The PDK used here is ASAP7 with modified .lib files: the timing, capacitance and power values were changed, while the .lef, .gds and wire RC files are unchanged. All results below are for the modified .lib, and differ from what the original PDK gives.

--- config.mk ---
export PLATFORM = asap7
export DESIGN_NAME = lcd_line_scheduler_flat
export DESIGN_NICKNAME = d
export VERILOG_FILES = /design/src/rtl/lcd_line_scheduler_pkg.sv /design/src/rtl/lcd_line_scheduler_if.sv /design/src/rtl/lcd_line_scheduler_byte_writer.sv /design/src/rtl/lcd_line_scheduler.sv /design/src/flat_wrapper.sv
export SDC_FILE = /design/constraint.sdc
export NUM_CORES = 1
export LEC_CHECK = 0
export BC_NLDM_LIB_FILES = /design/modified/asap7sc7p5t_AO_RVT_FF_nldm_211120.lib /design/modified/asap7sc7p5t_INVBUF_RVT_FF_nldm_220122.lib /design/modified/asap7sc7p5t_OA_RVT_FF_nldm_211120.lib /design/modified/asap7sc7p5t_SIMPLE_RVT_FF_nldm_211120.lib /design/modified/asap7sc7p5t_SEQ_RVT_FF_nldm_220123.lib
export BUFFER_PORTS_ARGS = -buffer_cell BUFx4_ASAP7_75t_R
export CELL_PAD_IN_SITES_DETAIL_PLACEMENT = 0
export CELL_PAD_IN_SITES_GLOBAL_PLACEMENT = 1
export CORE_ASPECT_RATIO = 1.4
export CORE_UTILIZATION = 47
export CORNER = BC
export CTS_BUF_LIST = BUFx4_ASAP7_75t_R BUFx8_ASAP7_75t_R
export DETAILED_ROUTE_END_ITERATION = 6
export PLACE_DENSITY = 0.87
export SKIP_LAST_GASP = 1
export SLEW_MARGIN = 5
export SYNTH_ARGS = -nofsm -noshare
export SYNTH_HDL_FRONTEND = slang
export SYNTH_SLANG_ARGS = --single-unit
--- constraint.sdc ---
# times in ps, capacitances in fF
create_clock -name clock -period 755 [get_ports clock]
set_input_delay 151 -clock clock [delete_from_list [all_inputs] [get_ports clock]]
set_output_delay 151 -clock clock [all_outputs]
set_load 3 [all_outputs]
--- src/rtl/lcd_line_scheduler_pkg.sv ---
// Shared types and constants for the two-line HD44780 refresh scheduler.
package lcd_sched_pkg;

  localparam int NUM_LINES      = 2;
  localparam int CHARS_PER_LINE = 16;
  localparam int INIT_LEN       = 4;

  localparam logic [7:0] CMD_CLEAR = 8'h01;

  typedef enum logic [2:0] {POR_WAIT, INIT, IDLE, ADDR, CHARS} sched_state_t;
  typedef enum logic [1:0] {W_IDLE, W_SETUP, W_PULSE, W_HOLD} wr_state_t;

  typedef struct packed {
    logic       rs;
    logic [7:0] data;
    logic       long_wait;
  } wr_req_t;

  function automatic logic [7:0] init_cmd(input logic [1:0] idx);
    case (idx)
      2'd0:    return 8'h38;
      2'd1:    return 8'h0C;
      2'd2:    return CMD_CLEAR;
      default: return 8'h06;
    endcase
  endfunction

  function automatic logic [7:0] line_addr(input logic line);
    return line ? 8'hC0 : 8'h80;
  endfunction

  function automatic int max2(input int a, input int b);
    return (a > b) ? a : b;
  endfunction

endpackage

--- src/rtl/lcd_line_scheduler_if.sv ---
// Requester-side bus: level requests, done pulses and the character fetch port.
interface lcd_line_scheduler_if;
  import lcd_sched_pkg::*;

  logic [NUM_LINES-1:0] req;
  logic [NUM_LINES-1:0] done;
  logic                 char_line;
  logic [3:0]           char_idx;
  logic [7:0]           char_data;

  modport master (output req, char_data, input done, char_line, char_idx);
  modport slave  (input req, char_data, output done, char_line, char_idx);
endinterface

--- src/rtl/lcd_line_scheduler_byte_writer.sv ---
// One LCD bus write: SETUP (RS/DATA settle), PULSE (EN high), HOLD (busy wait).
module lcd_byte_writer
  import lcd_sched_pkg::*;
#(
  parameter int SETUP_CYC    = 4,
  parameter int EN_CYC       = 16,
  parameter int WAIT_CYC     = 2000,
  parameter int CLR_WAIT_CYC = 82000,
  parameter int CNT_W        = 23
) (
  input  logic       clock,
  input  logic       reset,
  input  logic       start,
  input  logic       rs,
  input  logic [7:0] data,
  input  logic       long_wait,
  output logic       complete,
  output logic       lcd_en,
  output logic       lcd_rs,
  output logic [7:0] lcd_data
);

  wr_state_t        st, st_nxt;
  logic [CNT_W-1:0] cnt, term;
  logic             cnt_done, long_q;

  always_comb begin
    st_nxt   = st;
    term     = '0;
    case (st)
      W_SETUP: term = CNT_W'(SETUP_CYC - 1);
      W_PULSE: term = CNT_W'(EN_CYC - 1);
      W_HOLD:  term = long_q ? CNT_W'(CLR_WAIT_CYC - 1) : CNT_W'(WAIT_CYC - 1);
      default: term = '0;
    endcase
    cnt_done = (cnt == term);
    case (st)
      W_IDLE:  if (start)    st_nxt = W_SETUP;
      W_SETUP: if (cnt_done) st_nxt = W_PULSE;
      W_PULSE: if (cnt_done) st_nxt = W_HOLD;
      W_HOLD:  if (cnt_done) st_nxt = W_IDLE;
      default:               st_nxt = W_IDLE;
    endcase
    lcd_en   = (st == W_PULSE);
    complete = (st == W_HOLD) && cnt_done;
  end

  always_ff @(posedge clock) begin
    if (reset) st <= W_IDLE;
    else       st <= st_nxt;
  end

  // RS/DATA are captured once at start and stay put through the whole HOLD.
  always_ff @(posedge clock) begin
    if (reset) begin
      cnt      <= '0;
      long_q   <= 1'b0;
      lcd_rs   <= 1'b0;
      lcd_data <= '0;
    end else begin
      if (st_nxt != st)     cnt <= '0;
      else if (st != W_IDLE) cnt <= cnt + CNT_W'(1);
      if (st == W_IDLE && start) begin
        lcd_rs   <= rs;
        lcd_data <= data;
        long_q   <= long_wait;
      end
    end
  end

endmodule

--- src/rtl/lcd_line_scheduler.sv ---
// HD44780 16x2 bus owner: power-on init, then round-robin full-line refreshes.
// Build option LCD_AUTO_REFRESH_EN adds a periodic refresh request for both lines.
module lcd_line_scheduler
  import lcd_sched_pkg::*;
#(
  parameter int PWRUP_CYC    = 750000,
  parameter int SETUP_CYC    = 4,
  parameter int EN_CYC       = 16,
  parameter int WAIT_CYC     = 2000,
  parameter int CLR_WAIT_CYC = 82000,
  parameter int REFRESH_CYC  = 5000000
) (
  input  logic                       clock,
  input  logic                       reset,
  lcd_line_scheduler_if.slave        bus,
  output logic [7:0]                 LCD_DATA,
  output logic                       LCD_RS,
  output logic                       LCD_RW,
  output logic                       LCD_EN,
  output logic                       init_done,
  output logic                       busy
);

  localparam int CNT_W = $clog2(max2(max2(max2(PWRUP_CYC, CLR_WAIT_CYC), REFRESH_CYC),
                                     max2(max2(WAIT_CYC, EN_CYC), SETUP_CYC)) + 1);

  sched_state_t         state, state_nxt;
  logic [CNT_W-1:0]     por_cnt;
  logic [1:0]           init_idx;
  logic [3:0]           idx;
  logic                 line_q, rr_last, wr_active;
  logic                 wr_start, wr_complete, gnt_valid, gnt_line;
  logic                 last_init, last_char, line_done;
  logic [NUM_LINES-1:0] eff_req;
  wr_req_t              wr_req;

`ifdef LCD_AUTO_REFRESH_EN
  logic [CNT_W-1:0]     ref_cnt;
  logic [NUM_LINES-1:0] pending;
  logic                 ref_wrap;

  assign ref_wrap = init_done && (ref_cnt == CNT_W'(REFRESH_CYC - 1));

  // Cleared on the completing edge so IDLE never re-grants a just-finished line.
  always_ff @(posedge clock) begin
    if (reset) begin
      ref_cnt <= '0;
      pending <= '0;
    end else begin
      if (init_done) ref_cnt <= ref_wrap ? '0 : ref_cnt + CNT_W'(1);
      pending <= (pending & ~(line_done ? (2'b01 << line_q) : 2'b00)) | {NUM_LINES{ref_wrap}};
    end
  end

  assign eff_req = bus.req | pending;
`else
  assign eff_req = bus.req;
`endif

  assign gnt_valid = |eff_req;
  assign gnt_line  = (&eff_req) ? ~rr_last : eff_req[1];
  assign last_init = (init_idx == 2'(INIT_LEN - 1));
  assign last_char = (idx == 4'(CHARS_PER_LINE - 1));
  assign line_done = (state == CHARS) && wr_complete && last_char;

  always_comb begin
    state_nxt = state;
    wr_start  = 1'b0;
    wr_req    = '0;
    case (state)
      POR_WAIT: if (por_cnt == CNT_W'(PWRUP_CYC - 1)) state_nxt = INIT;
      INIT: begin
        wr_start         = !wr_active;
        wr_req.data      = init_cmd(init_idx);
        wr_req.long_wait = (wr_req.data == CMD_CLEAR);
        if (wr_complete && last_init) state_nxt = IDLE;
      end
      IDLE: if (gnt_valid) state_nxt = ADDR;
      ADDR: begin
        wr_start    = !wr_active;
        wr_req.data = line_addr(line_q);
        if (wr_complete) state_nxt = CHARS;
      end
      CHARS: begin
        wr_start    = !wr_active;
        wr_req.rs   = 1'b1;
        wr_req.data = bus.char_data;
        if (line_done) state_nxt = IDLE;
      end
      default: state_nxt = POR_WAIT;
    endcase
  end

  always_ff @(posedge clock) begin
    if (reset) state <= POR_WAIT;
    else       state <= state_nxt;
  end

  always_ff @(posedge clock) begin
    if (reset) begin
      por_cnt   <= '0;
      init_idx  <= '0;
      idx       <= '0;
      line_q    <= 1'b0;
      rr_last   <= 1'b1;
      wr_active <= 1'b0;
      init_done <= 1'b0;
      bus.done  <= '0;
      busy      <= 1'b0;
    end else begin
      if (state == POR_WAIT) por_cnt <= por_cnt + CNT_W'(1);
      if (wr_start)         wr_active <= 1'b1;
      else if (wr_complete) wr_active <= 1'b0;
      if (state == INIT && wr_complete) begin
        init_idx <= init_idx + 2'd1;
        if (last_init) init_done <= 1'b1;
      end
      if (state == IDLE && gnt_valid) begin
        line_q  <= gnt_line;
        rr_last <= gnt_line;
      end
      if (state == CHARS && wr_complete) idx <= last_char ? 4'd0 : idx + 4'd1;
      bus.done <= line_done ? (2'b01 << line_q) : 2'b00;
      busy     <= (state_nxt != IDLE);
    end
  end

  assign bus.char_line = line_q;
  assign bus.char_idx  = idx;
  assign LCD_RW        = 1'b0;

  lcd_byte_writer #(
    .SETUP_CYC    (SETUP_CYC),
    .EN_CYC       (EN_CYC),
    .WAIT_CYC     (WAIT_CYC),
    .CLR_WAIT_CYC (CLR_WAIT_CYC),
    .CNT_W        (CNT_W)
  ) u_writer (
    .clock     (clock),
    .reset     (reset),
    .start     (wr_start),
    .rs        (wr_req.rs),
    .data      (wr_req.data),
    .long_wait (wr_req.long_wait),
    .complete  (wr_complete),
    .lcd_en    (LCD_EN),
    .lcd_rs    (LCD_RS),
    .lcd_data  (LCD_DATA)
  );

endmodule

--- src/flat_wrapper.sv ---
// flat-port wrapper written by rule: the top's interface ports become plain ports
module lcd_line_scheduler_flat import lcd_sched_pkg::*;
#(
  parameter int PWRUP_CYC    = 750000,
  parameter int SETUP_CYC    = 4,
  parameter int EN_CYC       = 16,
  parameter int WAIT_CYC     = 2000,
  parameter int CLR_WAIT_CYC = 82000,
  parameter int REFRESH_CYC  = 5000000
)
  (clock, reset, LCD_DATA, LCD_RS, LCD_RW, LCD_EN, init_done, busy, bus_req, bus_char_data, bus_done, bus_char_line, bus_char_idx);
  lcd_line_scheduler_if bus_i ();
  input  logic clock;
  input  logic reset;
  output logic [7:0] LCD_DATA;
  output logic LCD_RS;
  output logic LCD_RW;
  output logic LCD_EN;
  output logic init_done;
  output logic busy;
  input wire logic [$bits(bus_i.req)-1:0] bus_req;
  input wire logic [$bits(bus_i.char_data)-1:0] bus_char_data;
  output wire logic [$bits(bus_i.done)-1:0] bus_done;
  output wire logic [$bits(bus_i.char_line)-1:0] bus_char_line;
  output wire logic [$bits(bus_i.char_idx)-1:0] bus_char_idx;
  assign bus_i.req = bus_req;
  assign bus_i.char_data = bus_char_data;
  assign bus_done = bus_i.done;
  assign bus_char_line = bus_i.char_line;
  assign bus_char_idx = bus_i.char_idx;
  lcd_line_scheduler #(.PWRUP_CYC(PWRUP_CYC), .SETUP_CYC(SETUP_CYC), .EN_CYC(EN_CYC), .WAIT_CYC(WAIT_CYC), .CLR_WAIT_CYC(CLR_WAIT_CYC), .REFRESH_CYC(REFRESH_CYC)) u_core (.clock(clock), .reset(reset), .bus(bus_i), .LCD_DATA(LCD_DATA), .LCD_RS(LCD_RS), .LCD_RW(LCD_RW), .LCD_EN(LCD_EN), .init_done(init_done), .busy(busy));
endmodule
--- asap7_excerpts/config.mk ---
# Excerpt of asap7/config.mk
# The design's config.mk overrides what is set with ?=.
export DONT_USE_CELLS          = *x1p*_ASAP7* *xp*_ASAP7*
export DONT_USE_CELLS          += SDF* ICG*
export PLACE_DENSITY ?= 0.60
export MIN_ROUTING_LAYER       ?= M2
export MIN_CLK_ROUTING_LAYER   ?= M4
export MAX_ROUTING_LAYER       ?= M7
--- asap7_excerpts/tech.lef ---
# Excerpt of asap7/lef/asap7_tech_1x_201209.lef
LAYER M1
  TYPE ROUTING ;
  DIRECTION VERTICAL ;
  PITCH 0.036 ;
  WIDTH 0.018 ;
END M1
LAYER M2
  TYPE ROUTING ;
  DIRECTION HORIZONTAL ;
  WIDTH 0.018 ;
  PITCH 0.045 0.036 ;
END M2
LAYER M3
  TYPE ROUTING ;
  DIRECTION VERTICAL ;
  PITCH 0.036 ;
  WIDTH 0.018 ;
END M3
LAYER M4
  TYPE ROUTING ;
  DIRECTION HORIZONTAL ;
  PITCH 0.048 ;
  WIDTH 0.024 ;
END M4
LAYER M5
  TYPE ROUTING ;
  DIRECTION VERTICAL ;
  PITCH 0.048 ;
  WIDTH 0.024 ;
END M5
LAYER M6
  TYPE ROUTING ;
  DIRECTION HORIZONTAL ;
  PITCH 0.064 ;
  WIDTH 0.032 ;
END M6
LAYER M7
  TYPE ROUTING ;
  DIRECTION VERTICAL ;
  PITCH 0.064 ;
  WIDTH 0.032 ;
  TYPE ROUTING ;
  DIRECTION VERTICAL ;
END M7
# Excerpt of asap7/lef/asap7sc7p5t_28_R_1x_220121a.lef
SITE asap7sc7p5t
  CLASS CORE ;
  SIZE 0.054 BY 0.270 ;
END asap7sc7p5t
--- asap7_excerpts/setRC.tcl ---
# Excerpt of asap7/setRC.tcl
# kohm/um and fF/um, for estimates until the routed wires are extracted.
set_layer_rc -layer M2 -resistance 4.62311E-02 -capacitance 1.84542E-01
set_layer_rc -layer M3 -resistance 3.63251E-02 -capacitance 1.53955E-01
set_layer_rc -layer M4 -resistance 2.03083E-02 -capacitance 1.89434E-01
set_layer_rc -layer M5 -resistance 1.93005E-02 -capacitance 1.71593E-01
set_layer_rc -layer M6 -resistance 1.18619E-02 -capacitance 1.76146E-01
set_layer_rc -layer M7 -resistance 1.25311E-02 -capacitance 1.47030E-01
set_wire_rc -signal -resistance 3.23151E-02 -capacitance 1.73323E-01
set_wire_rc -clock -resistance 5.13971E-02 -capacitance 1.44549E-01
--- asap7_excerpts/modified/cells.lib ---
/* Modified .lib (not the original ASAP7 values) */
/* An excerpt, not the whole library; the values are the modified ones that the flow read. Cells:
   for some kinds of gate, the type with the most total area after synthesis of the first run. Some
   cells of the worst setup path after layout of the first run are included. Delay tables are given
   for some arcs of that path, cut to the rows and columns near its slews and loads. Where several
   tables fit an arc's edges, the slowest sets its delay; tables that set no delay on this path are
   left out. The other tables are samples, cut to their first index points. All files have the units
   and conditions of the first. Everything else is left out. */
/* /design/modified/asap7sc7p5t_AO_RVT_FF_nldm_211120.lib (modified) */
library (asap7sc7p5t_AO_RVT_FF_nldm_211120) {
  delay_model : table_lookup;
  capacitive_load_unit (1,ff);
  leakage_power_unit : "1pW";
  time_unit : "1ps";
  voltage_unit : "1V";
  nom_voltage : 0.77;
  lu_table_template (delay_template_7x7_x1) {
    variable_1 : input_net_transition;
    variable_2 : total_output_net_capacitance;
  }
  cell (AO21x1_ASAP7_75t_R) {
    area : 0.08748;
    pin (Y) {
      direction : output;
      function : "(A1 * A2) + (B)";
      max_capacitance : 46.08;
      timing () {
        related_pin : "A2";
        timing_sense : positive_unate;
        timing_type : combinational;
        cell_fall (delay_template_7x7_x1) {
          index_1 ("5, 10, 20");
          index_2 ("5.76, 11.52, 23.04");
          values ( \
            "22.1467, 33.4077, 55.7542", \
            "23.2908, 34.5382, 56.8934", \
            "25.5257, 36.7906, 59.1457" \
          );
        }
      }
    }
    pin (A1) {
      direction : input;
      capacitance : 0.700609;
      rise_capacitance : 0.700609;
      fall_capacitance : 0.691105;
    }
    pin (A2) {
      direction : input;
      capacitance : 0.716615;
      rise_capacitance : 0.716615;
      fall_capacitance : 0.716421;
    }
    pin (B) {
      direction : input;
      capacitance : 0.716943;
      rise_capacitance : 0.708304;
      fall_capacitance : 0.716943;
    }
  }
  cell (AOI21x1_ASAP7_75t_R) {
    area : 0.11664;
    leakage_power () {
      value : 113.11;
    }
    pin (Y) {
      direction : output;
      function : "(!A1 * !B) + (!A2 * !B)";
      max_capacitance : 23.04;
    }
    pin (A1) {
      direction : input;
      capacitance : 1.40096;
      rise_capacitance : 1.38231;
      fall_capacitance : 1.40096;
    }
    pin (A2) {
      direction : input;
      capacitance : 1.23144;
      rise_capacitance : 1.23039;
      fall_capacitance : 1.23144;
    }
    pin (B) {
      direction : input;
      capacitance : 1.40303;
      rise_capacitance : 1.40303;
      fall_capacitance : 1.40022;
    }
  }
}
/* /design/modified/asap7sc7p5t_INVBUF_RVT_FF_nldm_220122.lib (modified) */
library (asap7sc7p5t_INVBUF_RVT_FF_nldm_211120) {
  lu_table_template (delay_template_7x7_x1) {
    variable_1 : input_net_transition;
    variable_2 : total_output_net_capacitance;
  }
  cell (BUFx2_ASAP7_75t_R) {
    area : 0.0729;
    leakage_power () {
      value : 73.062;
    }
    pin (Y) {
      direction : output;
      function : "A";
      max_capacitance : 92.16;
      timing () {
        related_pin : "A";
        timing_sense : positive_unate;
        timing_type : combinational;
        cell_rise (delay_template_7x7_x1) {
          index_1 ("5, 10");
          index_2 ("1.44, 2.88, 5.76");
          values ( \
            "15.0146, 17.7206, 22.5189", \
            "16.8187, 19.5178, 24.319" \
          );
        }
      }
    }
    pin (A) {
      direction : input;
      capacitance : 0.750155;
      rise_capacitance : 0.750155;
      fall_capacitance : 0.749718;
    }
  }
  cell (INVx1_ASAP7_75t_R) {
    area : 0.04374;
    leakage_power () {
      value : 45.0104;
    }
    pin (Y) {
      direction : output;
      function : "!A";
      max_capacitance : 46.08;
      timing () {
        related_pin : "A";
        timing_sense : negative_unate;
        timing_type : combinational;
        cell_rise (delay_template_7x7_x1) {
          index_1 ("20, 40, 80");
          index_2 ("2.88, 5.76, 11.52");
          values ( \
            "14.9491, 22.0204, 36.0019", \
            "19.9399, 28.466, 42.6691", \
            "26.8407, 38.3191, 55.515" \
          );
        }
        cell_fall (delay_template_7x7_x1) {
          index_1 ("20, 40, 80");
          index_2 ("2.88, 5.76, 11.52");
          values ( \
            "13.3538, 19.7618, 32.0249", \
            "17.3857, 25.3424, 38.0434", \
            "22.3395, 33.133, 49.3225" \
          );
        }
      }
    }
    pin (A) {
      direction : input;
      capacitance : 0.635856;
      rise_capacitance : 0.635821;
      fall_capacitance : 0.635856;
    }
  }
}
/* /design/modified/asap7sc7p5t_OA_RVT_FF_nldm_211120.lib (modified) */
library (asap7sc7p5t_OA_RVT_FF_nldm_211120) {
  lu_table_template (delay_template_7x7_x1) {
    variable_1 : input_net_transition;
    variable_2 : total_output_net_capacitance;
  }
  cell (OA211x2_ASAP7_75t_R) {
    area : 0.11664;
    pin (Y) {
      direction : output;
      function : "(A1 * B * C) + (A2 * B * C)";
      max_capacitance : 92.16;
      timing () {
        related_pin : "C";
        timing_sense : positive_unate;
        timing_type : combinational;
        when : "(A1 * A2 * B)";
        cell_fall (delay_template_7x7_x1) {
          index_1 ("160, 320");
          index_2 ("1.44, 2.88");
          values ( \
            "65.8668, 69.1531", \
            "90.9645, 94.662" \
          );
        }
      }
    }
    pin (A1) {
      direction : input;
      capacitance : 0.508696;
      rise_capacitance : 0.504441;
      fall_capacitance : 0.508696;
    }
    pin (A2) {
      direction : input;
      capacitance : 0.536194;
      rise_capacitance : 0.535863;
      fall_capacitance : 0.536194;
    }
    pin (B) {
      direction : input;
      capacitance : 0.410796;
      rise_capacitance : 0.410796;
      fall_capacitance : 0.404474;
    }
    pin (C) {
      direction : input;
      capacitance : 0.420425;
      rise_capacitance : 0.420425;
      fall_capacitance : 0.412793;
    }
  }
  cell (OAI21x1_ASAP7_75t_R) {
    area : 0.11664;
    leakage_power () {
      value : 77.8384;
    }
    pin (Y) {
      direction : output;
      function : "(!A1 * !A2) + (!B)";
      max_capacitance : 46.08;
    }
    pin (A1) {
      direction : input;
      capacitance : 1.16486;
      rise_capacitance : 1.16486;
      fall_capacitance : 1.15142;
    }
    pin (A2) {
      direction : input;
      capacitance : 1.01418;
      rise_capacitance : 1.01295;
      fall_capacitance : 1.01418;
    }
    pin (B) {
      direction : input;
      capacitance : 1.29616;
      rise_capacitance : 1.29557;
      fall_capacitance : 1.29616;
    }
  }
}
/* /design/modified/asap7sc7p5t_SIMPLE_RVT_FF_nldm_211120.lib (modified) */
library (asap7sc7p5t_SIMPLE_RVT_FF_nldm_250407) {
  lu_table_template (delay_template_7x7) {
    variable_1 : input_net_transition;
    variable_2 : total_output_net_capacitance;
  }
  power_lut_template (power_template_7x7) {
    variable_1 : input_transition_time;
    variable_2 : total_output_net_capacitance;
  }
  cell (AND3x1_ASAP7_75t_R) {
    area : 0.08748;
    cell_leakage_power : 59.3237;
    leakage_power () {
      value : 59.3237;
    }
    pin (Y) {
      direction : output;
      function : "(A * B * C)";
      max_capacitance : 46.08;
      timing () {
        related_pin : "A";
        timing_sense : positive_unate;
        timing_type : combinational;
        cell_rise (delay_template_7x7) {
          index_1 ("5, 10, 20");
          index_2 ("0.72, 1.44, 2.88");
          values ( \
            "17.4775, 20.318, 25.1684", \
            "18.8708, 21.6956, 26.5384", \
            "21.6328, 24.4724, 29.3305" \
          );
        }
      }
      internal_power () {
        related_pin : "C";
        rise_power (power_template_7x7) {
          index_1 ("5, 10");
          index_2 ("0.72, 1.44, 2.88");
          values ( \
            "0.517839, 0.531901, 0.548871", \
            "0.502569, 0.51648, 0.533503" \
          );
        }
      }
    }
    pin (A) {
      direction : input;
      capacitance : 0.888518;
      rise_capacitance : 0.887294;
      fall_capacitance : 0.888518;
    }
    pin (B) {
      direction : input;
      capacitance : 0.832928;
      rise_capacitance : 0.832928;
      fall_capacitance : 0.817735;
    }
    pin (C) {
      direction : input;
      capacitance : 0.877767;
      rise_capacitance : 0.877767;
      fall_capacitance : 0.86153;
    }
  }
  cell (NAND2x1_ASAP7_75t_R) {
    area : 0.08748;
    cell_leakage_power : 95.6599;
    leakage_power () {
      value : 95.6599;
    }
    pin (Y) {
      direction : output;
      function : "(!A) + (!B)";
      max_capacitance : 46.08;
      timing () {
        related_pin : "A";
        timing_sense : negative_unate;
        timing_type : combinational;
        cell_rise (delay_template_7x7) {
          index_1 ("5, 10, 20");
          index_2 ("0.72, 1.44");
          values ( \
            "6.51415, 8.19605", \
            "7.89094, 9.58289", \
            "10.3272, 12.3404" \
          );
        }
      }
      internal_power () {
        related_pin : "B";
        rise_power (power_template_7x7) {
          index_1 ("5, 10, 20");
          index_2 ("0.72, 1.44");
          values ( \
            "0.375538, 0.410585", \
            "0.342513, 0.37292", \
            "0.330838, 0.349028" \
          );
        }
      }
    }
    pin (A) {
      direction : input;
      capacitance : 1.08977;
      rise_capacitance : 1.08977;
      fall_capacitance : 1.05576;
    }
    pin (B) {
      direction : input;
      capacitance : 1.09136;
      rise_capacitance : 1.08973;
      fall_capacitance : 1.09136;
    }
  }
  cell (NOR2x1_ASAP7_75t_R) {
    area : 0.08748;
    cell_leakage_power : 31.1936;
    leakage_power () {
      value : 31.1936;
    }
    pin (Y) {
      direction : output;
      function : "(!A * !B)";
      max_capacitance : 46.08;
      timing () {
        related_pin : "A";
        timing_sense : negative_unate;
        timing_type : combinational;
        cell_rise (delay_template_7x7) {
          index_1 ("5, 10, 20");
          index_2 ("0.72, 1.44, 2.88");
          values ( \
            "7.13901, 9.12662, 13.0141", \
            "8.42133, 10.4724, 14.3794", \
            "10.0734, 12.5188, 16.8601" \
          );
        }
      }
    }
    pin (A) {
      direction : input;
      capacitance : 1.34001;
      rise_capacitance : 1.29488;
      fall_capacitance : 1.34001;
    }
    pin (B) {
      direction : input;
      capacitance : 1.35815;
      rise_capacitance : 1.35815;
      fall_capacitance : 1.35574;
    }
  }
  cell (OR3x4_ASAP7_75t_R) {
    area : 0.13122;
    pin (Y) {
      direction : output;
      function : "(A) + (B) + (C)";
      max_capacitance : 184.32;
      timing () {
        related_pin : "A";
        timing_sense : positive_unate;
        timing_type : combinational;
        cell_fall (delay_template_7x7) {
          index_1 ("20, 40");
          index_2 ("5.76, 11.52");
          values ( \
            "37.1624, 42.2296", \
            "42.7322, 47.7852" \
          );
        }
      }
    }
    pin (A) {
      direction : input;
      capacitance : 0.778792;
      rise_capacitance : 0.778792;
      fall_capacitance : 0.777707;
    }
    pin (B) {
      direction : input;
      capacitance : 0.729839;
      rise_capacitance : 0.715585;
      fall_capacitance : 0.729839;
    }
    pin (C) {
      direction : input;
      capacitance : 0.764306;
      rise_capacitance : 0.749301;
      fall_capacitance : 0.764306;
    }
  }
  cell (OR5x1_ASAP7_75t_R) {
    area : 0.11664;
    cell_leakage_power : 46.5864;
    leakage_power () {
      value : 46.5864;
    }
    pin (Y) {
      direction : output;
      function : "(A) + (B) + (C) + (D) + (E)";
      max_capacitance : 46.08;
    }
    pin (A) {
      direction : input;
      capacitance : 0.675135;
      rise_capacitance : 0.675135;
      fall_capacitance : 0.672869;
    }
    pin (B) {
      direction : input;
      capacitance : 0.621749;
      rise_capacitance : 0.60819;
      fall_capacitance : 0.621749;
    }
    pin (C) {
      direction : input;
      capacitance : 0.619364;
      rise_capacitance : 0.605147;
      fall_capacitance : 0.619364;
    }
    pin (D) {
      direction : input;
      capacitance : 0.619847;
      rise_capacitance : 0.604526;
      fall_capacitance : 0.619847;
    }
    pin (E) {
      direction : input;
      capacitance : 0.668362;
      rise_capacitance : 0.652065;
      fall_capacitance : 0.668362;
    }
  }
  cell (TIELOx1_ASAP7_75t_R) {
    area : 0.04374;
    cell_leakage_power : 1.90397;
    leakage_power () {
      value : 1.90397;
    }
    pin (L) {
      direction : output;
      function : "0";
    }
  }
  cell (XOR2x2_ASAP7_75t_R) {
    area : 0.16038;
    cell_leakage_power : 152.988;
    leakage_power () {
      value : 152.988;
    }
    pin (Y) {
      direction : output;
      function : "(A * !B) + (!A * B)";
      max_capacitance : 92.16;
      timing () {
        related_pin : "A";
        timing_sense : non_unate;
        timing_type : combinational;
        cell_rise (delay_template_7x7) {
          index_1 ("5, 10, 20");
          index_2 ("1.44, 2.88");
          values ( \
            "26.2874, 29.2294", \
            "27.9572, 30.9039", \
            "30.8613, 33.8104" \
          );
        }
      }
    }
    pin (A) {
      direction : input;
      capacitance : 1.00578;
      rise_capacitance : 0.927906;
      fall_capacitance : 1.00578;
    }
    pin (B) {
      direction : input;
      capacitance : 1.09256;
      rise_capacitance : 1.09256;
      fall_capacitance : 1.08595;
    }
  }
}
/* /design/modified/asap7sc7p5t_SEQ_RVT_FF_nldm_220123.lib (modified) */
library (asap7sc7p5t_SEQ_RVT_FF_nldm_220123) {
  lu_table_template (delay_template_7x7) {
    variable_1 : input_net_transition;
    variable_2 : total_output_net_capacitance;
  }
  power_lut_template (passive_power_template_7x1) {
    variable_1 : input_transition_time;
  }
  cell (DFFHQNx1_ASAP7_75t_R) {
    area : 0.2916;
    leakage_power () {
      value : 99.4607;
    }
    pin (QN) {
      direction : output;
      function : "IQN";
      max_capacitance : 46.08;
      timing () {
        related_pin : "CLK";
        timing_sense : non_unate;
        timing_type : rising_edge;
        cell_rise (delay_template_7x7) {
          index_1 ("10, 20");
          index_2 ("5.76, 11.52");
          values ( \
            "55.8698, 72.6397", \
            "58.5782, 75.3331" \
          );
        }
      }
    }
    pin (CLK) {
      direction : input;
      capacitance : 0.464589;
      rise_capacitance : 0.46053;
      fall_capacitance : 0.464589;
      internal_power () {
        when : "(!D * !QN)";
        fall_power (passive_power_template_7x1) {
          index_1 ("5, 10, 20");
          values ( \
            "0.686142, 0.680603, 0.675674" \
          );
        }
      }
    }
    pin (D) {
      direction : input;
      capacitance : 0.553001;
      rise_capacitance : 0.553001;
      fall_capacitance : 0.551138;
    }
    ff (IQN,IQNN) {
      clocked_on : "CLK";
      next_state : "!D";
    }
  }
}
The following results are with the modified .lib, not the original.
* The excerpt's cells in the synthesized netlist of the first run *
cells by type
  cell type         count  area (um^2)
  DFFHQNx1          74     21.578
  AND3x1            46     4.024
  NAND2x1           31     2.712
  OAI21x1           19     2.216
  INVx1             40     1.750
  OR5x1             15     1.750
  AOI21x1           14     1.633
  AO21x1            16     1.400
  OA211x2           12     1.400
  XOR2x2            8      1.283
  NOR2x1            11     0.962
  BUFx2             10     0.729
  OR3x4             4      0.525
  TIELOx1           1      0.044
  other types (24)  114    12.583
  total             415    54.588

* Worst setup path after layout of the first run, arc by arc *
Loads are pin plus wire capacitance. Wire resistance can move a delay away from a plain table lookup.

launch
  path kind = register to register
  launch clock arrival = 56.7 ps

arcs
  cell type  pins       transitions   wire delay to the input (ps)  input slew (ps)  fanout  load capacitance (fF)  cell delay (ps)  arrival at the output (ps)
  DFFHQNx1   CLK to QN  rise to rise  0.0                           19.4             6       7.57                   63.2             119.9
  INVx1      A to Y     rise to fall  0.7                           56.7             6       6.03                   29.0             149.6
  OR3x4      A to Y     fall to fall  0.6                           39.0             6       6.13                   42.6             192.8
  AO21x1     A2 to Y    fall to fall  0.5                           18.1             16      14.99                  41.1             234.5
  INVx1      A to Y     fall to rise  2.6                           69.8             8       6.52                   37.6             274.7
  AOI211x1   C to Y     rise to fall  1.3                           50.7             23      22.08                  53.6             329.6
  OA211x2    C to Y     fall to fall  10.8                          187.1            1       0.62                   68.2             408.6

at the end point
  data arrival time = 408.6 ps
  data required time = 810.2 ps
  setup slack = 401.6 ps

The following results are with the modified .lib, not the original.
==> qor.csv, run 1 <==
stage,metric,value,unit
setup_path,timing.rr.start,u_core.state[0],
clock_network,clk_pin_slew_worst_paths,20,ps
floorplanning,io_pins,32,
sta,fin_ws,401.6,ps
setup_path,critPathMostFrequentCell,INVx1,
logic_synthesis,syn_area_per_cell,0.1315,µm²
routing,first_pass_iters,4,
clock_network,htreeDepth,3,
layout,syn2layout_area_growth,10.26,%
min_path,holdPathEnd,u_core.init_done,
sta,max_slew.worst_pin.slew,234.3,ps
clock_network,clockRootBuffer,BUFx4,
sta,max_freq,2829,MHz
logic_synthesis,yosysTopAreaCellShare,39.53,%
min_path,min_path_type,reg2reg,
setup_path,rr_worst_depth,6,
global_routing,grt_pass1_wl,1.548,mm
logic_synthesis,syn_area,54.59,µm²
setup_path,critPathMaxFanout,23,
sta,period_needed,353.4,ps
logic_synthesis,synthArstFlopShare,0,%
routing,routed_wl,921,µm
routing,drt_first_iter_violations,98,
layout,drive_above_1_share,27.25,%
logic_synthesis,yosysTopAreaCell,DFFHQNx1,
floorplanning,coreArea,112.7,µm²
setup_path,end_kind,flop,
setup_path,slowest_delay,68,ps
outcome,status,"complete, no violations",
logic_synthesis,yosys_warnings,1,
sta,drv_slew,0,
sta,hold_violations,0,
setup_path,arrival,409,ps
setup_path,path_cells,"INVx1, OR3x4, AO21x1, INVx1, AOI211x1, OA211x2",
setup_path,crit_required,810,ps
global_routing,grtUsageTotal,7.200,%
logic_synthesis,post-synth-top-count-cell,DFFHQNx1,
routing,dr_total_vias,3715,
pwr,leakage,32.55,nW
floorplanning,fp.dieH,14.75,µm
setup_path,crit_family,compound AO/OA/AOI/OAI gates,
clock_network,cts_resized,0,
logic_synthesis,ys_seq_elements,74,
routing,dr_wl_m3,488,µm
floorplanning,fp-row-count,46,
sta,min_period_over_period,46.81,%
logic_synthesis,ys.flop_type,DFFHQNx1,
pwr,power_density,5020,mW/mm²
logic_synthesis,yosysUniqueCellTypes,38,
clock_network,cts_tree,built,
routing,m4_length,48,µm
clock_network,postCtsSetupRepairBufs,0,
flow_run,maxCapViolations,0,
sta,clock_skew,3.908,ps
logic_synthesis,synth_common_cells,"74 x DFFHQNx1, 46 x AND3x1, 40 x INVx1",
clock_network,postCtsHoldBufs,0,
logic_synthesis,seq_area_frac_synth,39.53,%
place,place_congestion,0.5330,
setup_path,rrSetupSlack,402,ps
routing,drtAntennaViolNets,0,
layout,final_net_count,451,
sta,max-slew-margin-rel,26.78,%
sta,rsz0062_at_grt,no,
floorplanning,chipWidth,11.11,µm
floorplanning,die-area,163.9,µm²
clock_network,cts_made_buffers,9,
pwr,ir_drop,1309,µV
sta,finalSetupTns,0,ps
clock_network,cts.sinks,74,
place,port_buffers,30,
setup_path,slowest_stage,OA211x2,
place,place_hpwl,678.6,µm
routing,post-route-drc-count,0,
floorplanning,start_util,48.45,%
logic_synthesis,synthCells,415,
sta,finalSetupViolations,0,
routing,post_drt_wl_per_cell,1.718,µm
layout,antenna_cells,0,
global_routing,overflow,0,
clock_network,insertion_delay,58,ps
setup_path,start_kind,flop,
global_routing,grt_pass1_vias,3577,
min_path,min_from,u_core.init_done,
logic_synthesis,ys_top_cells_by_area,"DFFHQNx1 40%, AND3x1 7.4%, NAND2x1 5.0%",
routing,wl_m2,351,µm
logic_synthesis,synth_nets,427,
setup_path,r2r-end,u_core.u_writer.cnt[11],
setup_path,cp_num_buf_inv,2,
min_path,hold_path_depth,1,
setup_path,crit_type,reg2reg,
global_routing,grt_max_degree,41,
place,pre_cts_ws,379.2,ps
clock_network,cts_buffer_depth,2,
routing,viasPerCell,6.931,
## logic make-up (layout without fill, tap and decap cells)
group / after synthesis / after routing / share of synthesized area, %
simple gates: 194 / 194 / 34.24
compound gates: 75 / 75 / 16.05
flops: 74 / 74 / 39.53
buf+inv: 57 / 86 / 5.983
xor+xnor: 14 / 14 / 4.113
other cells: 1 / 1 / 0.08013
## cell usage in the layout, fill, tap and decap left out, types with 3 or more instances in the layout
cell type and n:
AND3x2 3, XNOR2x2 6, AND3x1 46, DFFHQNx1 74, BUFx4 39, OA211x2 12, AND2x2 18, OR2x2 12
INVx1 42, NAND2x1 31, OA21x2 4, OAI21x1 19, OR5x1 15, NOR2x1 11, XOR2x2 8, AND4x1 12
OR3x4 4, AO221x1 4, OR4x1 12, AOI21x1 14, OR4x2 3, OR3x1 18, AO21x1 16
## layout make-up
| cell class | count | area [µm²] |
|---|---|---|
| fill | 606 | 52.49 |
| multi-input combinational | 283 | 29.70 |
| sequential | 74 | 21.58 |
| timing repair buffer | 30 | 3.062 |
| tap | 92 | 2.683 |
| inverter | 40 | 1.750 |
| clock buffer | 9 | 0.9185 |
| clock inverter | 7 | 0.4520 |
| tie | 1 | 0.04374 |
## metal layers
layer | vias to the layer above | share of wire (%) | global-route usage, %
M2 | 2044 | 38 | 14.56
M5 | 0 | 3.5 | 2.717
M4 | 30 | 5.2 | 2.025
M7 | - | 0 | 0
M3 | 123 | 53 | 15.46
M6 | 0 | 0 | 0
M1 | 1518 | - | -
## state kept, by name, summed over array words and instances, names as in the netlist
register                  cells
u_core.por_cnt               23
u_core.u_writer.cnt          23
u_core.u_writer.lcd_data      8
u_core.bus.char_idx           4
u_core.state                  3
u_core.bus.done               2
u_core.init_idx               2
u_core.u_writer.st            2
u_core.bus.char_line          1
u_core.busy                   1
u_core.init_done              1
u_core.rr_last                1
u_core.u_writer.lcd_rs        1
u_core.u_writer.long_q        1
u_core.wr_active              1
## metrics by stage
step	power, mW	area, µm²	hold WS [ps]	instances	util (%)
5_1_grt	0.3101	60.19	39.30	536	53.42
2_1_floorplan	0.2075	54.59	35.62	415	-
3_3_place_gp	0.2178	58.82	37.98	520	52.20
3_5_place_dp	0.2182	58.82	38.10	520	52.20
6_report	0.3021	60.19	37.53	536	53.42
4_1_cts	0.3039	60.19	38.37	536	53.42
## worst reg2reg max path: cells and delay by family, from the launching register on
| family | cells | stage delay [ps] |
|---|---|---|
| AO/OA/AOI/OAI | 3 | 176 |
| buffers and inverters | 2 | 70 |
| AND/OR/NAND/NOR | 1 | 43 |
| flip-flops | 1 | 63 |
## worst max path at each step
stage	to	cells past startpoint	slack [ps]	start
after floorplan	u_core.bus.char_idx[1]	6	472	reset
after global placement	u_core.busy	5	382	reset
after detailed placement	u_core.busy	5	379	reset
after CTS	u_core.u_writer.cnt[5]	6	405	u_core.state[0]
after global routing	u_core.u_writer.cnt[5]	6	387	u_core.state[0]
final	u_core.u_writer.cnt[11]	6	402	u_core.state[0]
## power breakdown
group | total [mW] | leakage [nW] | switching, mW | internal [mW]
Sequential | 0.154 | 8.01 | 0.00630 | 0.148
Combinational | 0.0585 | 23.6 | 0.0285 | 0.0299
Clock | 0.0898 | 0.958 | 0.0508 | 0.0390
Total | 0.302 | 32.5 | 0.0856 | 0.217
(Power assumes the default switching activity.)
==> run 2, diff against run 1 <==
--- a/config.mk
+++ b/config.mk
@@ -10,7 +10,7 @@
 export CELL_PAD_IN_SITES_DETAIL_PLACEMENT = 0
 export CELL_PAD_IN_SITES_GLOBAL_PLACEMENT = 1
 export CORE_ASPECT_RATIO = 1.4
-export CORE_UTILIZATION = 47
+export CORE_UTILIZATION = 45
 export CORNER = BC
 export CTS_BUF_LIST = BUFx4_ASAP7_75t_R BUFx8_ASAP7_75t_R
 export DETAILED_ROUTE_END_ITERATION = 6
==> constraint.sdc (replaced) <==
# times in ps, capacitances in fF
create_clock -name clock -period 311 [get_ports clock]
set_input_delay 62.2 -clock clock [delete_from_list [all_inputs] [get_ports clock]]
set_output_delay 62.2 -clock clock [all_outputs]
set_load 3 [all_outputs]
The following results are with the modified .lib, not the original.
==> qor.csv, run 2 (synthesized netlist as in run 1, its figures left out) <==
stage,metric,value,unit
clock_network,cts_resized,0,
clock_network,clk_pin_slew_worst_paths,19,ps
global_routing,grt_util_m3,14.63,%
place,place_hpwl,698.5,µm
setup_path,critPathMostFrequentCell,OR3x1,
floorplanning,chipWidth,11.31,µm
place,place_congestion,0.5149,
routing,drt_first_iter_violations,84,
sta,hold_violations,0,
clock_network,cts_buffer_depth,2,
floorplanning,fp.dieH,15.03,µm
floorplanning,io_pins,32,
floorplanning,coreArea,117.2,µm²
pwr,power_density,12150,mW/mm²
layout,final_cell_mix,"74 x DFFHQNx1, 46 x AND3x1, 41 x INVx1, 40 x BUFx4, 31 x NAND2x1",
sta,max-slew-margin-rel,68.09,%
layout,biggestRegsByFlops,"u_core.por_cnt (23), u_core.u_writer.cnt (23), u_core.u_writer.lcd_data (8)",
global_routing,grtUsageTotal,6.814,%
setup_path,path_cells,"BUFx3, AO211x2, OR3x1, OR5x1, OR3x1, XOR2x2, AND2x2",
layout,drive_above_1_share,28.60,%
setup_path,crit_required,359,ps
routing,post_drt_wl_per_cell,1.679,µm
pwr,ir_drop,3222,µV
flow_run,maxCapViolations,0,
sta,max_freq,3668,MHz
setup_path,crit_type,reg2reg,
global_routing,grt.busiest_layer,M3,
layout,final_common_cell,DFFHQNx1,
floorplanning,fp-row-count,47,
setup_path,start_kind,flop,
clock_network,postCtsSetupRepairBufs,0,
layout,fillers,630,
clock_network,clockRootBuffer,BUFx4,
layout,syn2layout_area_growth,11.62,%
setup_path,slowest_stage,DFFHQNx1,
layout,seq_area,21.58,µm²
setup_path,end_kind,flop,
routing,first_pass_iters,4,
clock_network,cts.sinks,74,
routing,dr_total_vias,3695,
layout,final_area,60.93,µm²
routing,post-route-drc-count,0,
floorplanning,die-area,170.0,µm²
routing,routed_wl,915,µm
clock_network,postCtsHoldBufs,0,
global_routing,grt_max_degree,18,
place,port_buffers,30,
sta,drv_slew,0,
global_routing,overflow,0,
setup_path,arrival,321,ps
global_routing,grt_pass1_wl,1.533,mm
pwr,leakage,33.16,nW
global_routing,m4_usage,1.812,%
floorplanning,start_util,46.59,%
clock_network,cts_tree,built,
routing,drtAntennaViolNets,0,
setup_path,critPathMaxFanout,7,
sta,rsz0062_at_grt,no,
layout,multi_input_area,29.70,µm²
layout,antenna_cells,0,
sta,max_slew.worst_pin.slew,102.1,ps
sta,finalSetupViolations,0,
outcome,status,"complete, no violations",
routing,viasPerCell,6.780,
global_routing,grt_pass1_vias,3621,
setup_path,slowest_delay,55,ps
global_routing,grt.m2_usage,14.24,%
layout,final_net_count,460,
clock_network,insertion_delay,57,ps
sta,clock_skew,4.005,ps
sta,period_needed,272.6,ps
place,placed_area,59.66,µm²
clock_network,htreeDepth,3,
sta,min_period_over_period,87.66,%
clock_network,cts_made_buffers,9,
min_path,min_path_type,in2reg,
sta,finalSetupTns,0,ps
## run 2: cell count changes in the layout (fill, tap and decap cells not counted)
cell / previous run / this run
BUFx3: 0 / 9
INVx3: 1 / 0
INVx4: 2 / 1
BUFx4: 39 / 40
INVx1: 42 / 41
## run 2: power by group
| part | leakage (nW) | total (mW) | internal (mW) | switching [mW] |
|---|---|---|---|---|
| combinational | 24.3 | 0.156 | 0.0820 | 0.0743 |
| sequential | 8.01 | 0.371 | 0.359 | 0.0127 |
| clock | 0.842 | 0.213 | 0.0975 | 0.115 |
| total | 33.2 | 0.740 | 0.538 | 0.202 |
## run 2: worst paths after layout
path / start / slack, ps / depth (start not counted) / end
max: u_core.u_writer.st[0] / 38 / 7 / u_core.u_writer.cnt[22]
min: bus_char_data[0] / 32 / 4 / u_core.u_writer.lcd_data[0]
max reg2reg: u_core.u_writer.st[0] / 38 / 7 / u_core.u_writer.cnt[22]
min reg2reg: u_core.init_done / 38 / 1 / u_core.init_done
## run 2: critical path, delay by kind of cell (launching register included)
family          cells  cell delay [ps]
buf+inv             1               31
simple gates        4              124
compound gates      1               23
xor+xnor            1               29
flops               1               55
## run 2: metal layers
| metal | vias up | part of all wire, % | routed length (µm) |
|---|---|---|---|
| M1 | 1534 | - | - |
| M2 | 1995 | 38 | 349 |
| M3 | 137 | 53 | 482 |
| M4 | 29 | 6.1 | 56 |
| M5 | 0 | 2.8 | 26 |
| M6 | 0 | 0 | 0 |
| M7 | - | 0 | 0 |
## run 2: area by class of cell
cell class | instances | area share, %
clock buffers | 10 | 1.675
clock inverters | 4 | 0.4068
tie cells | 1 | 0.07179
multi-input cells | 283 | 48.74
well taps | 94 | 4.499
flip-flops and latches | 74 | 35.42
repair buffers | 39 | 6.317
inverters | 40 | 2.872
## run 2: per-stage QoR
step	setup slack (ps)	utilization (%)	std cells	power [mW]	hold slack [ps]
floorplan	50.66	-	415	0.5038	35.62
global placement	38.66	50.91	531	0.5399	37.99
detailed placement	37.00	50.91	531	0.5414	38.35
CTS	38.99	52.00	545	0.7443	30.47
global route	29.46	52.00	545	0.7596	30.08
finish	38.37	52.00	545	0.7404	32.26
==> run 3, diff against run 2 <==
--- a/config.mk
+++ b/config.mk
@@ -14,7 +14,7 @@
 export CORNER = BC
 export CTS_BUF_LIST = BUFx4_ASAP7_75t_R BUFx8_ASAP7_75t_R
 export DETAILED_ROUTE_END_ITERATION = 6
-export PLACE_DENSITY = 0.87
+export PLACE_DENSITY_LB_ADDON = 0.1
 export SKIP_LAST_GASP = 1
 export SLEW_MARGIN = 5
 export SYNTH_ARGS = -nofsm -noshare
The following results are with the modified .lib, not the original.
==> qor.csv, run 3 (synthesized netlist as in run 1, its figures left out) <==
stage,metric,value,unit
setup_path,start_kind,flop,
layout,final_common_cell,DFFHQNx1,
place,placed_area,59.40,µm²
floorplanning,fp-row-count,47,
routing,first_pass_iters,4,
floorplanning,start_util,46.59,%
clock_network,postCtsSetupRepairBufs,0,
global_routing,grt_max_degree,22,
layout,final_net_count,457,
global_routing,grt_pass1_wl,1.592,mm
clock_network,clk_pin_slew_worst_paths,19,ps
clock_network,cts_made_buffers,9,
sta,max-slew-margin-rel,65.46,%
sta,clock_skew,3.490,ps
flow_run,maxCapViolations,0,
layout,biggestRegsByFlops,"u_core.por_cnt (23), u_core.u_writer.cnt (23), u_core.u_writer.lcd_data (8)",
layout,antenna_cells,0,
setup_path,crit_family,simple AND/OR/NAND/NOR gates,
setup_path,crit_type,reg2reg,
clock_network,cts_resized,0,
sta,rsz0062_at_grt,no,
layout,final_area,60.80,µm²
setup_path,path_cells,"NOR2x2, AND4x1, AO21x1, AND4x2, AOI211x1, BUFx3, AND2x2",
place,place_hpwl,722.5,µm
global_routing,grt_pass1_vias,3468,
routing,viasPerCell,6.748,
place,port_buffers,30,
floorplanning,fp.dieH,15.03,µm
setup_path,cp_num_buf_inv,1,
sta,hold_violations,0,
global_routing,overflow,0,
routing,drt_first_iter_violations,120,
sta,finalSetupTns,0,ps
place,pre_cts_ws,29.74,ps
setup_path,end_kind,flop,
pwr,ir_drop,2401,µV
setup_path,critPathMaxFanout,11,
clock_network,cts.sinks,74,
sta,finalSetupViolations,0,
setup_path,crit_required,366,ps
routing,drtAntennaViolNets,0,
sta,period_needed,283.0,ps
floorplanning,io_pins,32,
clock_network,cts_tree,built,
sta,max_slew.worst_pin.slew,110.5,ps
outcome,status,"complete, no violations",
layout,final_cell_mix,"74 x DFFHQNx1, 46 x AND3x1, 42 x BUFx4, 41 x INVx1, 31 x NAND2x1",
pwr,leakage,32.95,nW
sta,min_period_over_period,91.00,%
clock_network,insertion_delay,57,ps
floorplanning,die-area,170.0,µm²
layout,drive_above_1_share,28.29,%
routing,post-route-drc-count,0,
routing,routed_wl,959,µm
floorplanning,chipWidth,11.31,µm
clock_network,postCtsHoldBufs,0,
floorplanning,coreArea,117.2,µm²
clock_network,htreeDepth,3,
setup_path,arrival,338,ps
routing,post_drt_wl_per_cell,1.766,µm
layout,syn2layout_area_growth,11.38,%
sta,drv_slew,0,
pwr,power_density,12350,mW/mm²
global_routing,grtUsageTotal,7.300,%
place,place_congestion,0.5202,
pwr,power,0.7511,mW
sta,max_freq,3533,MHz
setup_path,slowest_stage,DFFHQNx1,
sta,fin_ws,27.98,ps
layout,postLayoutCoreUtil,51.89,%
setup_path,slowest_delay,69,ps
min_path,min_path_type,in2reg,
clock_network,clockRootBuffer,BUFx4,
clock_network,cts_buffer_depth,2,
routing,dr_total_vias,3664,
## run 3: layout make-up
class	instances	area, µm²
clock inverters	3	0.1750
inverters	40	1.750
well taps	94	2.741
fillers	660	56.38
tie cells	1	0.04374
repair buffers	36	3.587
flip-flops and latches	74	21.58
multi-input cells	283	29.70
clock buffers	12	1.225
## run 3: per-layer routing
metal / track usage [%] / wire length [µm] / up-vias
M1: - / - / 1529
M2: 15.89 / 383 / 2000
M3: 14.81 / 496 / 107
M4: 2.296 / 50 / 28
M5: 2.591 / 29 / 0
M6: 0 / 0 / 0
M7: 0 / 0 / -
## run 3: path summary, 6_finish.rpt
| check | startpoint | end | slack, ps | depth (start not counted) |
|---|---|---|---|---|
| min | bus_req[0] | u_core.bus.char_line | 32 | 3 |
| max | u_core.u_writer.st[1] | u_core.u_writer.cnt[22] | 28 | 7 |
| max reg2reg | u_core.u_writer.st[1] | u_core.u_writer.cnt[22] | 28 | 7 |
| min reg2reg | u_core.init_done | u_core.init_done | 37 | 1 |
## run 3: stage by stage
| step | hold slack (ps) | std cells |
|---|---|---|
| floorplan | 35.62 | 415 |
| global placement | 36.51 | 528 |
| detailed placement | 37.26 | 528 |
| CTS | 30.30 | 543 |
| global route | 28.39 | 543 |
| finish | 32.30 | 543 |
## run 3: worst reg2reg max path: cells and delay by family (launching register included)
kind	cells	stage delay [ps]
DFF	1	69
buffers and inverters	1	39
and+or+nand+nor	4	124
AOI/OAI and AO/OA	2	49
## run 3: power breakdown
part	switching, mW	internal (mW)	leakage (nW)
sequential	0.0149	0.359	8.01
clock	0.116	0.113	0.902
combinational	0.0711	0.0767	24.0
